<file path="config.mk">
export PLATFORM = ihp-sg13g2
export DESIGN_NAME = alu_exec_ctrl
export DESIGN_NICKNAME = d
export VERILOG_FILES = /design/src/rtl/alu_exec_ctrl.sv
export SDC_FILE = /design/constraint.sdc
export NUM_CORES = 1
export LEC_CHECK = 0
export ABC_AREA = 1
export BUFFER_PORTS_ARGS = -buffer_cell sg13g2_buf_2
export CAP_MARGIN = 5
export CORE_ASPECT_RATIO = 0.75
export CORE_MARGIN = 20
export CORE_UTILIZATION = 54
export DETAILED_ROUTE_END_ITERATION = 12
export GPL_TIMING_DRIVEN = 0
export PLACE_DENSITY_LB_ADDON = 0.3
export SYNTH_ARGS = -nofsm -noshare
export SYNTH_HDL_FRONTEND = slang
export SYNTH_SLANG_ARGS = --single-unit
</file>
<file path="constraint.sdc">
create_clock -name clk -period 1.1 [get_ports clk]
set_clock_uncertainty 0.1 [all_clocks]
set_input_delay 0.11 -clock clk [delete_from_list [all_inputs] [get_ports clk]]
set_output_delay 0.11 -clock clk [all_outputs]
set_load 0.02 [all_outputs]
</file>
<file path="src/rtl/alu_exec_ctrl.sv">
// Execute-stage sequencer for a combinational 16-bit ALU: register file, operand drive,
// result capture, writeback and status flags, with a four-state IDLE/OPRD/EXEC/WB sequence.
module alu_exec_ctrl #(
    parameter int unsigned DATA_W = 16,
    parameter int unsigned REG_AW = 3
) (
    input  logic              clk,
    input  logic              rst,
    input  logic              instr_valid,
    output logic              instr_ready,
    input  logic [15:0]       instr,
    input  logic [DATA_W-1:0] imm_data,
    output logic [DATA_W-1:0] alu_a,
    output logic [DATA_W-1:0] alu_b,
    output logic [3:0]        alu_select,
    output logic              alu_mode,
    output logic              alu_cin,
    input  logic [DATA_W-1:0] alu_result,
    input  logic              alu_cout,
    input  logic              alu_cmp,
    output logic              carry_flag,
    output logic              zero_flag,
    output logic              cmp_flag,
    output logic              done,
    input  logic [REG_AW-1:0] dbg_addr,
    output logic [DATA_W-1:0] dbg_data
);

    localparam int unsigned NumRegs = 1 << REG_AW;

    typedef enum logic [1:0] {StIdle, StOprd, StExec, StWb} state_e;

    state_e state_q, state_d;

    logic [DATA_W-1:0] regs_q [NumRegs];

    // Latched instruction fields
    logic              ldi_q;
    logic              mode_q;
    logic [3:0]        sel_q;
    logic [REG_AW-1:0] rd_q;
    logic [REG_AW-1:0] ra_q;
    logic [REG_AW-1:0] rb_q;
    logic              use_carry_q;
    logic [DATA_W-1:0] imm_q;

    logic [DATA_W-1:0] alu_a_q;
    logic [DATA_W-1:0] alu_b_q;
    logic [3:0]        alu_sel_q;
    logic              alu_mode_q;
    logic              alu_cin_q;

    logic [DATA_W-1:0] res_q;
    logic              cout_q;
    logic              cmp_q;

    logic              carry_q;
    logic              zero_q;
    logic              cmpf_q;

    logic              accept;
    logic [DATA_W-1:0] wb_data;

    assign accept  = instr_valid && (state_q == StIdle);
    assign wb_data = ldi_q ? imm_q : res_q;

    // State register
    always_ff @(posedge clk or negedge rst) begin
        if (!rst) begin
            state_q <= StIdle;
        end else begin
            state_q <= state_d;
        end
    end

    // Next-state logic
    always_comb begin
        state_d = state_q;
        unique case (state_q)
            StIdle: begin
                if (instr_valid) begin
                    state_d = instr[15] ? StWb : StOprd;
                end
            end
            StOprd:  state_d = StExec;
            StExec:  state_d = StWb;
            StWb:    state_d = StIdle;
            default: state_d = StIdle;
        endcase
    end

    // State-decoded outputs
    always_comb begin
        instr_ready = 1'b0;
        done        = 1'b0;
        unique case (state_q)
            StIdle:  instr_ready = 1'b1;
            StWb:    done        = 1'b1;
            default: ;
        endcase
    end

    // Instruction latch
    always_ff @(posedge clk or negedge rst) begin
        if (!rst) begin
            ldi_q       <= 1'b0;
            mode_q      <= 1'b0;
            sel_q       <= '0;
            rd_q        <= '0;
            ra_q        <= '0;
            rb_q        <= '0;
            use_carry_q <= 1'b0;
            imm_q       <= '0;
        end else if (accept) begin
            ldi_q       <= instr[15];
            mode_q      <= instr[14];
            sel_q       <= instr[13:10];
            rd_q        <= instr[9:7];
            ra_q        <= instr[6:4];
            rb_q        <= instr[3:1];
            use_carry_q <= instr[0];
            if (instr[15]) begin
                imm_q <= imm_data;
            end
        end
    end

    // ALU drive registers; they hold outside OPRD so the ALU sees stable inputs through EXEC.
    always_ff @(posedge clk or negedge rst) begin
        if (!rst) begin
            alu_a_q    <= '0;
            alu_b_q    <= '0;
            alu_sel_q  <= '0;
            alu_mode_q <= 1'b0;
            alu_cin_q  <= 1'b0;
        end else if (state_q == StOprd) begin
            alu_a_q    <= regs_q[ra_q];
            alu_b_q    <= regs_q[rb_q];
            alu_sel_q  <= sel_q;
            alu_mode_q <= mode_q;
            alu_cin_q  <= use_carry_q & carry_q;
        end
    end

    // Result capture at the end of EXEC
    always_ff @(posedge clk or negedge rst) begin
        if (!rst) begin
            res_q  <= '0;
            cout_q <= 1'b0;
            cmp_q  <= 1'b0;
        end else if (state_q == StExec) begin
            res_q  <= alu_result;
            cout_q <= alu_cout;
            cmp_q  <= alu_cmp;
        end
    end

    // Writeback: register file and flags (flags untouched by ldi)
    always_ff @(posedge clk or negedge rst) begin
        if (!rst) begin
            for (int i = 0; i < NumRegs; i++) begin
                regs_q[i] <= '0;
            end
            carry_q <= 1'b0;
            zero_q  <= 1'b0;
            cmpf_q  <= 1'b0;
        end else if (state_q == StWb) begin
            regs_q[rd_q] <= wb_data;
            if (!ldi_q) begin
                carry_q <= cout_q;
                zero_q  <= (res_q == '0);
                cmpf_q  <= cmp_q;
            end
        end
    end

    assign alu_a      = alu_a_q;
    assign alu_b      = alu_b_q;
    assign alu_select = alu_sel_q;
    assign alu_mode   = alu_mode_q;
    assign alu_cin    = alu_cin_q;
    assign carry_flag = carry_q;
    assign zero_flag  = zero_q;
    assign cmp_flag   = cmpf_q;
    assign dbg_data   = regs_q[dbg_addr];

endmodule

</file>
# After elaboration in Yosys (flattened, before gate mapping)
# Cells that the tools add are included.
# word_totals
regBits	221
input_bits	56
output_inout_bits	59
word_cells	67
# classes
n_lt_le_gt_ge	5
eq_ne	4
n_mux	18
n_bitwise	6
reduce_logical	6
# op_table
cell	count
binary-select mux 16 bit (select 3 bit)	3
bitwise mux 128 bit	1
2-to-1 mux 16 bit	8
demux 16 bit (select 3 bit)	1
greater-or-equal comparator 4 bit (second input constant)	4
zero test 16 bit	1
NOT 3 -> 4 bit	4
one-hot mux 2 bit (4 select lines)	1
== test 2 bit (second input constant)	2
< comparator 4 x 1 -> 1 bit (second input constant)	1
2-to-1 mux 2 bit	2
AND reduction 2 bit	2
== test 2 x 1 -> 1 bit (second input constant)	1
logical AND 1 bit	2
zero test 2 bit	1
2-to-1 mux 1 bit	2
!= test 2 bit (second input constant)	1
bitwise AND 1 bit	1
NOT 1 bit	1

# Logic depth before layout (Yosys ltp)
# Gate-level depths: netlist (run 1).
# depth
ltp_word	6
mapped_depth	9
mapped_depth_nobuf	6

# Worst setup path before layout (run 1)
# No wires, ideal clock.
# synth_timing
path_kind	reg-to-reg
from	register state_q[0]
to	register imm_q[10]
setup_time_ns	0.118
arrival_time_ns	0.970
setup_slack_ns	-0.087
path_stages_with_launch	9
synth_period_minus_slack_ns	1.187
path_cell_list	dfrbpq_1 -> nor2_1 -> nand2_1 -> buf_4 -> inv_2 -> nand2_1 -> buf_4 -> buf_8 -> mux2_1
# synth_via
elab_chain_cells	3
# synth_lines
element	line	text
start: declaration	33	state_e state_q, state_d;
start signal: assignment	70	state_q <= StIdle;
start signal: assignment	72	state_q <= state_d;
zero test 2 bit	64	assign accept = instr_valid && (state_q == StIdle);
logical AND 1 bit	64	
AND reduction 2 bit (no source line)	n/a	
end signal: assignment	123	imm_q <= imm_data;
end: declaration	45	logic [DATA_W-1:0] imm_q;
# Every way passes these cells.
# A chain may end at the register's enable or synchronous reset.

# Worst setup path after layout (run 1)
# layout_timing
from	register regs_q[110] (netlist bit)
to	register alu_a_q[14] (netlist: alu_a[14])
# layout_via
elab_chain_cells	3
# layout_lines
element	line	text
start: declaration	35	logic [DATA_W-1:0] regs_q [NumRegs];
start signal: indexed assignment	168	regs_q[rd_q] <= wb_data;
binary-select mux 16 bit (select 3 bit)	137	alu_a_q <= regs_q[ra_q];
2-to-1 mux 16 bit (not written as such) (2 in series)	137	
end signal: assignment	137	
end: declaration	47	logic [DATA_W-1:0] alu_a_q;
# Every way passes these cells. The select of a mux whose other input is x is not followed.

==> reports/metrics.csv, run 1 <==
stage,metric,value,unit
critical_path,Reg2Reg Setup Slack,-470,ps
routing,Detailed Route WL,110000,um
critical_path,Setup crit end kind,flop,
placement,Post-DP HPWL,58100,um
routing,drt drc,0,
critical_path,Worst EP required,1180,ps
sta,max-fanout violation count,0,
logic_synthesis,Synth cell types,22,
layout,Ant. Diodes,0,
cts,Worst-path clk slew,30,ps
layout,"commonest non-fill, non-tap cell in the layout",nand2_1,
placement,Placer Congestion,0.668,
cts,Max clock buf depth,3,
cts,Root Buffer,buf_8,
logic_synthesis,sequential area share after synthesis,0.469,
routing,total number of vias,18249,
critical_path,crit path launch,regs_q[110],
critical_path,kind of critical path,reg -> reg,
sta,Fin Setup TNS,-47030,ps
logic_synthesis,simple-gate portion of the synthesized area,0.294,
floorplanning,Tapcells,0,
critical_path,worst r2r path cells,11,
cts,total CTS buffers,33,
routing,final antenna-violating net count,0,
routing,DRT iter0 DRCs,3207,
logic_synthesis,largest family of logic cells by synthesized area,simple AND/OR/NAND/NOR gates,
power,Pwr Density,1450,nW/um2
logic_synthesis,post-synthesis compound-gate area fraction,0.122,
sta,Final Slew Violations,0,
outcome,status,finished with violations,
layout,Final Util,0.856,
floorplanning,row count,46,
floorplanning,total die area,61100,um2
critical_path,CP max FO,3,
logic_synthesis,syn_area_per_cell,13.6,um2
logic_synthesis,"Cell Area, Synth",23100,um2
global_route,total congestion overflow,0,
layout,FILL cells,948,
layout,share of cells above drive strength 1,0.392,
sta,slew margin rel.,0.829,
sta,PnR worst setup slack,-473,ps
outcome,failing checks,setup timing,
layout,fin area,35500,um2
critical_path,crit path launch type,flop,
cts,CTS tree,built,
critical_path,Reg-to-Reg End,alu_a[14],
routing,first-pass detailed-route iteration total,6,
power,sequential share of power,0.342,
cts,CTS sink cnt,221,
critical_path,Worst path slowest cell,nand3_1,
floorplanning,Starting Density,0.556,
logic_synthesis,post-synthesis mux area share,0.0189,
floorplanning,CORE AREA,41500,um2
routing,vias per cell,8.12,
cts,Worst-Skew Late Latency,320,ps
layout,most frequent cells in the layout,"343 x nand2_1, 193 x nand3_1, 186 x buf_1, 182 x nand2_2, 182 x dfrbpq_1",
power,Psw,20.3,mW
logic_synthesis,XOR/XNOR Fraction of Synth Area,0,
routing,DRT Metal2 WL,38500,um
sta,setup violators final,237,
critical_path,crit path cell chain,inv_2 -> buf_1 -> buf_1 -> buf_1 -> buf_1 -> buf_1 -> nand2_2 -> nand3_1 -> nand3_1 -> nand3_1 -> nand2_1,
sta,period utilization,1.43,
routing,uppermost layer routed,Metal5,
routing,drt wl/cell,49.1,um
cts,htree depth,2,
placement,Buffers on Ports,111,
routing,wire length on Metal3,39200,um
critical_path,worst path bufs/invs,6,
power,Internal,31.0,mW
hold_path,HP Class,reg -> reg,
placement,area post-placement,25200,um2
job,Max Cap Viol,0,
critical_path,critical path's top delay family,simple AND/OR/NAND/NOR gates,
floorplanning,die width,279,um
floorplanning,I/O Pins,115,
power,maximum vdd drop,26.0,mV
global_route,first-pass GRT wire length,133000,um
critical_path,Worst Setup EP,alu_a[14],
critical_path,WP depth,11,
sta,Worst Tran Pin Value,428,ps
global_route,pin count of the biggest net entering global routing,11,
logic_synthesis,Syn Inst Count,1699,
logic_synthesis,Synthesized Nets,1755,
logic_synthesis,Yosys Warn Count,1,
critical_path,Critical Path AT,1660,ps
floorplanning,die height,219,um
power,Switching Share,0.395,
sta,final period demand of the worst path,1570,ps
global_route,vias in the first global route,15504,
sta,Peak Freq,0.636,GHz
power,Clk pwr share,0.131,
critical_path,CP most frequent cell,buf_1,
routing,wire length on Metal4,24700,um
critical_path,Crit path largest cell delay,280,ps
layout,final net count,2305,
power,Comb power frac,0.528,
sta,Final Hold Viols,0,
critical_path,R2R Path Start,regs_q[110],
power,Pleak,889,nW
sta,RSZ-0062 raised after global routing,yes,
logic_synthesis,Synth Register Bits,221,
global_route,GRT Total Usage,0.197,
layout,area growth from synthesis to layout,53.8,%
global_route,initial antenna violation count,0,
## through the flow
step	hold slack, ps	cells	setup slack (ps)	power, mW
6_report	191	2248	-473	51.3
5_1_grt	208	2248	-394	51.6
4_1_cts	190	2196	-277	43.9
3_5_place_dp	183	1958	-973	31.8
3_3_place_gp	176	1810	-2130	30.6
2_1_floorplan	107	1699	-33.6	25.6
## routing by layer
layer,vias to the layer above,global-route usage
Metal5,-,0.0337
Metal1,6738,-
Metal2,8019,0.430
Metal3,2800,0.278
Metal4,692,0.0636
## tightest hold or removal path: stages (launching register included)
cell      delay (ps)
dfrbpq_1         170
inv_1             40
a21oi_1           50
## state kept, by name, indices dropped and copies added, names as in the netlist, 2 cells and up
name,flops
imm_q,16
sel_q,4
alu_b,16
regs_q,128
state_q,2
alu_a,16
rd_q,3
res_q,16
alu_select,4
rb_q,3
ra_q,3
## kinds of logic (layout without fill, tap and decap cells)
family                 count (synthesis)  after routing
buffers and inverters                302            851
AO/OA/AOI/OAI                        308            308
flip-flops                           221            221
multiplexers                          24             24
AND/OR/NAND/NOR                      844            844
## power by group through the flow
stage | Sequential, mW | Combinational, mW | Clock (mW)
after floorplan | 16.8 | 8.78 | 0
after global routing | 17.6 | 27.2 | 6.85
after global placement | 16.7 | 13.8 | 0
after detailed placement | 16.7 | 15.1 | 0
final | 17.5 | 27.1 | 6.71
after CTS | 17.0 | 20.6 | 6.40
## synth_stat cells, drive strengths merged
| master | count | area (um2) |
|---|---|---|
| nand3 | 193 | 1750 |
| inv | 165 | 907 |
| nor4 | 3 | 65.3 |
| dfrbpq | 221 | 10800 |
| nor2b | 32 | 290 |
| nor3 | 5 | 74.4 |
| nand2 | 525 | 3970 |
| a22oi | 16 | 174 |
| buf | 137 | 1300 |
| o21ai | 181 | 1640 |
| mux2 | 24 | 435 |
| nor2 | 82 | 599 |
| nand4 | 4 | 43.5 |
| a21oi | 111 | 1010 |
## timing repair
action | 4_1_cts | 5_1_grt
setup endpoints to repair | 242 | 255
endpoints found under the hold margin | 52 | 0
hold buffers | 51 | 0
pin swaps | 115 | 118
gates resized for setup | 732 | 319
setup buffers | 168 | 74
## worst min path at each step
stage              from             to  slack, ps  cells past startpoint
5_1_grt          mode_q         mode_q        210                      2
4_1_cts        alu_b[5]       alu_b[5]        190                      2
3_5_place_dp   cmp_flag       cmp_flag        180                      2
6_report         mode_q         mode_q        190                      2
2_1_floorplan       rst       alu_a[0]        110                      0
3_3_place_gp   sel_q[3]  alu_select[3]        180                      2
## area by class of cell
class / instances / area, um2 / area share
Clock buffer: 34 / 1410 / 0.0398
Inverter: 165 / 1260 / 0.0356
Sequential cell: 221 / 10900 / 0.307
Timing Repair Buffer: 531 / 8410 / 0.237
Buffer: 121 / 2480 / 0.0700
Multi-Input combinational cell: 1176 / 11000 / 0.311
Note: power is estimated with default switching activity, not from simulation.
==> run 2, diff against run 1 <==
- CORE_UTILIZATION: 54 -> 60
- clock period: 1.1 -> 1.65 ns (I/O delays scaled with it)
==> reports/metrics.csv, run 2 (synthesis gave the netlist of run 1 again) <==
stage,metric,value,unit,change
critical_path,Worst path slowest cell,buf_1,,was nand3_1
critical_path,WP depth,9,,was 11
layout,largest reg by FF count,regs_q,,unchanged
critical_path,Worst Setup EP,alu_b[15],,was alu_a[14]
outcome,status,finished with violations,,unchanged
cts,Root Buffer,buf_8,,unchanged
power,maximum vdd drop,26.1,mV,was 26.0 mV
placement,Placer Congestion,0.634,,was 0.668
layout,share of cells above drive strength 1,0.151,,was 0.392
routing,DRT Metal2 WL,28300,um,"was 38,500 um"
critical_path,kind of critical path,reg -> reg,,unchanged
routing,total number of vias,14506,,"was 18,249"
job,Max Cap Viol,0,,unchanged
sta,setup violators final,15,,was 237
global_route,GRT Total Usage,0.176,,was 0.197
routing,DRT iter0 DRCs,1793,,"was 3,207"
cts,total CTS buffers,33,,unchanged
layout,Final Non-Filler Cells,2052,,"was 2,248"
critical_path,critical path's top delay family,buffers and inverters,,was simple AND/OR/NAND/NOR gates
layout,max reg flops,128,,unchanged
cts,Worst-Skew Late Latency,310,ps,was 320 ps
layout,Ant. Diodes,0,,unchanged
critical_path,crit path launch type,flop,,unchanged
placement,pre-CTS setup slack,-653,ps,was -973 ps
sta,Peak Freq,0.557,GHz,was 0.636 GHz
floorplanning,I/O Pins,115,,unchanged
sta,Final Slew Violations,0,,unchanged
sta,PnR worst setup slack,-145,ps,was -473 ps
power,Pleak,806,nW,was 889 nW
floorplanning,die width,266,um,was 279 um
sta,Worst Tran Pin Value,342,ps,was 428 ps
hold_path,HP Class,reg -> reg,,unchanged
floorplanning,row count,44,,was 46
routing,drt drc,0,,unchanged
placement,placed cell count,1957,,"was 1,958"
power,Pwr Density,949,nW/um2,was 1450 nW/um2
critical_path,worst r2r path cells,9,,was 11
critical_path,Worst EP required,1730,ps,was 1180 ps
cts,Worst-path clk slew,30,ps,about the same
cts,htree depth,2,,unchanged
sta,final period demand of the worst path,1790,ps,was 1570 ps
cts,Max clock buf depth,3,,unchanged
critical_path,Critical Path AT,1880,ps,was 1660 ps
global_route,pin count of the biggest net entering global routing,9,,was 11
floorplanning,total die area,55900,um2,"was 61,100 um2"
placement,Post-DP HPWL,59800,um,"was 58,100 um"
sta,slew margin rel.,0.864,,was 0.829
sta,max-fanout violation count,0,,unchanged
global_route,vias in the first global route,13701,,"was 15,504"
cts,CTS sink cnt,221,,unchanged
layout,final net count,2109,,"was 2,305"
critical_path,CP max FO,8,,was 3
critical_path,Reg-to-Reg End,alu_b[15],,was alu_a[14]
global_route,total congestion overflow,0,,unchanged
sta,Fin Setup TNS,-637,ps,"was -47,030 ps"
critical_path,Setup crit end kind,flop,,unchanged
layout,area growth from synthesis to layout,20.4,%,was 53.8%
floorplanning,CORE AREA,37600,um2,"was 41,500 um2"
power,Power Total,26.4,mW,was 51.3 mW
critical_path,Crit path largest cell delay,300,ps,was 280 ps
routing,wire length on Metal4,12000,um,"was 24,700 um"
routing,wire length on Metal3,32300,um,"was 39,200 um"
routing,Detailed Route WL,77800,um,"was 110,000 um"
layout,"commonest non-fill, non-tap cell in the layout",nand2_1,,unchanged
routing,drt wl/cell,37.9,um,was 49.1 um
floorplanning,Starting Density,0.614,,was 0.556
critical_path,R2R Path Start,rb_q[2],,was regs_q[110]
floorplanning,Tapcells,0,,unchanged
global_route,first-pass GRT wire length,110000,um,"was 133,000 um"
sta,period utilization,1.09,,was 1.43
critical_path,crit path launch,rb_q[2],,was regs_q[110]
critical_path,Reg2Reg Setup Slack,-140,ps,was -470 ps
outcome,failing checks,setup timing,,unchanged
routing,first-pass detailed-route iteration total,5,,was 6
placement,Buffers on Ports,111,,unchanged
floorplanning,die height,210,um,was 219 um
cts,CTS tree,built,,unchanged
sta,Final Hold Viols,0,,unchanged
routing,vias per cell,7.07,,was 8.12
global_route,initial antenna violation count,0,,unchanged
routing,final antenna-violating net count,0,,unchanged
critical_path,worst path bufs/invs,4,,was 6
critical_path,crit path cell chain,buf_4 -> buf_1 -> buf_1 -> buf_1 -> nand2_1 -> nand3_1 -> nand3_1 -> nand3_1 -> nand2_1,,was inv_2 -> buf_1 -> buf_1 -> buf_1 -> buf_1 -> buf_1 -> nand2_2 -> nand3_1 -> nand3_1 -> nand3_1 -> nand2_1
layout,most frequent cells in the layout,"481 x nand2_1, 221 x dfrbpq_1, 193 x nand3_1, 192 x buf_1, 181 x o21ai_1",,"was 343 x nand2_1, 193 x nand3_1, 186 x buf_1, 182 x nand2_2, 182 x dfrbpq_1"
-- run 2: what timing repair did --
item | in CTS | in global routing
pin swaps | 4 | 11
endpoints found under the setup margin | 33 | 64
endpoints found under the hold margin | 51 | 0
hold buffers | 52 | 0
resized for setup | 41 | 31
setup buffers | 0 | 10
-- run 2: where the power goes --
group          internal, mW  switching [mW]
Clock                  2.72            1.57
Combinational          3.44            7.52
Sequential             10.5           0.650
-- run 2: worst min path at each step --
| stage | startpoint | end | cells after the start |
|---|---|---|---|
| 2_1_floorplan | rst | alu_a[0] | 0 |
| 3_3_place_gp | sel_q[3] | alu_select[3] | 2 |
| 3_5_place_dp | mode_q | mode_q | 2 |
| 4_1_cts | cmp_flag | cmp_flag | 2 |
| 5_1_grt | rst | regs_q[99] | 2 |
| 6_report | alu_a[13] | alu_a[13] | 2 |
-- run 2: area by class of cell --
type	count	area (um2)
clock buffers	34	1410
plain buffers	136	1340
inverters	165	914
fillers	1706	9810
multi-input cells	1176	10100
repair buffers	320	3220
flip-flops and latches	221	10800
-- run 2: worst register-to-register path, stage delays in order, from the launching register on --
cell	delay (ps)
dfrbpq_1	180
buf_4	100
buf_1	170
buf_1	210
buf_1	300
nand2_1	120
nand3_1	80
nand3_1	200
nand3_1	140
nand2_1	90
-- run 2: metal layers --
metal	track usage	up-vias	share of wire
Metal1	-	6340	-
Metal2	0.369	6433	0.36
Metal3	0.274	1401	0.41
Metal4	0.0421	332	0.15
Metal5	0.0303	-	0.067
-- run 2: per-stage QoR --
stage	hold WS [ps]	util	area, um2
detailed placement	183	0.669	25200
CTS	192	0.734	27600
global placement	177	0.641	24100
finish	192	0.739	27800
global route	205	0.739	27800
floorplan	162	-	23100
==> run 3, diff against run 2 <==
- CORE_UTILIZATION: 60 -> 54
- clock period: 1.65 -> 1.5 ns (I/O delays scaled with it)
==> reports/metrics.csv, run 3 (synthesis gave the netlist of run 1 again) <==
stage,metric,value,unit,change
outcome,status,finished with violations,,unchanged
outcome,failing checks,setup timing,,unchanged
placement,Buffers on Ports,111,,unchanged
critical_path,Setup crit end kind,flop,,unchanged
layout,largest reg by FF count,regs_q,,unchanged
routing,DRT iter0 DRCs,1374,,"was 1,793"
layout,most frequent cells in the layout,"480 x nand2_1, 219 x dfrbpq_1, 193 x nand3_1, 188 x buf_2, 181 x o21ai_1",,"was 481 x nand2_1, 221 x dfrbpq_1, 193 x nand3_1, 192 x buf_1, 181 x o21ai_1"
power,Switching Share,0.364,,was 0.369
placement,Post-DP HPWL,57900,um,"was 59,800 um"
floorplanning,total die area,61100,um2,"was 55,900 um2"
sta,slew margin rel.,0.860,,was 0.864
sta,Final Slew Violations,0,,unchanged
sta,Fin Setup TNS,-86.5,ps,was -637 ps
sta,setup violators final,3,,was 15
placement,Placer Congestion,0.641,,was 0.634
placement,pre-CTS setup slack,-529,ps,was -653 ps
layout,FILL cells,2032,,"was 1,706"
floorplanning,Starting Density,0.556,,was 0.614
floorplanning,Tapcells,0,,unchanged
layout,area growth from synthesis to layout,21.8,%,was 20.4%
critical_path,crit path launch type,flop,,unchanged
power,Pleak,1040,nW,was 806 nW
job,Max Cap Viol,0,,unchanged
floorplanning,die width,279,um,was 266 um
routing,wire length on Metal4,7200,um,"was 12,000 um"
power,Internal,18.6,mW,was 16.6 mW
routing,drt drc,0,,unchanged
power,Comb power frac,0.417,,was 0.415
hold_path,HP Class,reg -> reg,,unchanged
layout,"commonest non-fill, non-tap cell in the layout",nand2_1,,unchanged
floorplanning,row count,46,,was 44
power,Psw,10.6,mW,was 9.74 mW
layout,Ant. Diodes,0,,unchanged
routing,vias per cell,6.78,,was 7.07
critical_path,kind of critical path,reg -> reg,,unchanged
floorplanning,CORE AREA,41500,um2,"was 37,600 um2"
sta,RSZ-0062 raised after global routing,yes,,
routing,first-pass detailed-route iteration total,5,,unchanged
sta,period utilization,1.03,,was 1.09
layout,Final Util,0.678,,was 0.739
critical_path,Critical Path AT,1640,ps,was 1880 ps
sta,max-fanout violation count,0,,unchanged
global_route,GRT Total Usage,0.155,,was 0.176
routing,Detailed Route WL,73600,um,"was 77,800 um"
sta,Final Hold Viols,0,,unchanged
sta,Peak Freq,0.646,GHz,was 0.557 GHz
sta,PnR worst setup slack,-48.8,ps,was -145 ps
cts,Root Buffer,buf_8,,unchanged
global_route,vias in the first global route,13253,,"was 13,701"
power,sequential share of power,0.421,,was 0.422
cts,CTS tree,built,,unchanged
layout,Final Non-Filler Cells,2046,,"was 2,052"
global_route,total congestion overflow,0,,unchanged
cts,total CTS buffers,33,,unchanged
global_route,initial antenna violation count,0,,unchanged
routing,DRT Metal2 WL,30000,um,"was 28,300 um"
critical_path,Worst EP required,1590,ps,was 1730 ps
routing,total number of vias,13867,,"was 14,506"
sta,Final Hold Slack,187,ps,was 192 ps
routing,final antenna-violating net count,0,,unchanged
global_route,first-pass GRT wire length,105000,um,"was 110,000 um"
cts,Worst-Skew Late Latency,310,ps,about the same
sta,final period demand of the worst path,1550,ps,was 1790 ps
placement,placed cell count,1958,,"was 1,957"
routing,drt wl/cell,36.0,um,was 37.9 um
sta,Worst Tran Pin Value,351,ps,was 342 ps
global_route,pin count of the biggest net entering global routing,9,,unchanged
power,maximum vdd drop,28.2,mV,was 26.1 mV
floorplanning,I/O Pins,115,,unchanged
cts,Max clock buf depth,3,,unchanged
routing,wire length on Metal3,32500,um,"was 32,300 um"
critical_path,CP max FO,8,,unchanged
layout,share of cells above drive strength 1,0.171,,was 0.151
layout,max reg flops,128,,unchanged
cts,htree depth,2,,unchanged
floorplanning,die height,219,um,was 210 um
cts,CTS sink cnt,221,,unchanged
power,Pwr Density,1040,nW/um2,was 949 nW/um2
power,Clk pwr share,0.162,,was 0.163
layout,final net count,2103,,"was 2,109"
cts,Worst-path clk slew,30,ps,about the same
==> run 3: changes by cell type in the layout (fill, tap and decap cells not counted), moves of 3 or more <==
cell,previous run,this run
buf_1,192,156
buf_2,174,188
buf_8,27,37
buf_4,17,21
buf_16,28,31
inv_1,158,155
inv_4,1,4
nor2_1,81,78
nor2_2,1,4
==> run 3: worst max-delay path, cell delays in order, from the launching register on <==
cell and delay, ps:
dfrbpq_1 180, buf_8 80, buf_16 80, inv_4 30
buf_1 130, buf_2 190, nand2_1 80, nand3_1 70
nand3_1 310, nand3_1 120, nand2_1 60
==> run 3: power groups by stage <==
stage | combinational [mW] | sequential (mW) | clock (mW)
2_1_floorplan | 6.43 | 12.3 | 0
4_1_cts | 11.5 | 12.2 | 4.68
6_report | 12.2 | 12.3 | 4.72
3_3_place_gp | 10.2 | 12.2 | 0
3_5_place_dp | 11.1 | 12.2 | 0
5_1_grt | 12.8 | 12.4 | 4.89
==> run 3: repair_timing <==
action / in CTS / in global routing
setup buffers: 4 / 3
setup endpoints to repair: 92 / 100
resized for setup: 93 / 47
pin swaps: 17 / 15
hold buffers: 51 / 0
endpoints found under the hold margin: 51 / 0
==> run 3: final cells by class <==
type / count / area (um2) / area share
clock buffer: 34 / 1410 / 0.0502
buffer: 133 / 1380 / 0.0493
multi-input combinational: 1176 / 10100 / 0.359
inverter: 165 / 931 / 0.0331
sequential: 221 / 10800 / 0.385
timing repair buffer: 317 / 3460 / 0.123
==> run 3: path summary, 6_finish.rpt <==
check / start / endpoint / slack [ps] / cells past startpoint
max: rb_q[2] / alu_b[6] / -50 / 10
min: sel_q[3] / sel_q[3] / 190 / 2
max reg2reg: rb_q[2] / alu_b[6] / -50 / 10
min reg2reg: sel_q[3] / sel_q[3] / 190 / 2
max in group asynchronous: rst / regs_q[103] / 280 / 6
min in group asynchronous: rst / regs_q[64] / 350 / 3
==> run 3: metal layers <==
metal   vias to the layer above  GRT usage  part of all wire
Metal2                     6266      0.332              0.41
Metal4                      164     0.0136             0.098
Metal3                     1118      0.256              0.44
Metal5                        -     0.0230             0.053
Metal1                     6319          -                 -
==> run 3: metrics by stage <==
| step | power (mW) | instance area, um2 |
|---|---|---|
| floorplan | 18.8 | 23100 |
| finish | 29.2 | 28100 |
| CTS | 28.4 | 27900 |
| detailed placement | 23.3 | 25200 |
| global placement | 22.4 | 24100 |
| global route | 30.1 | 28100 |
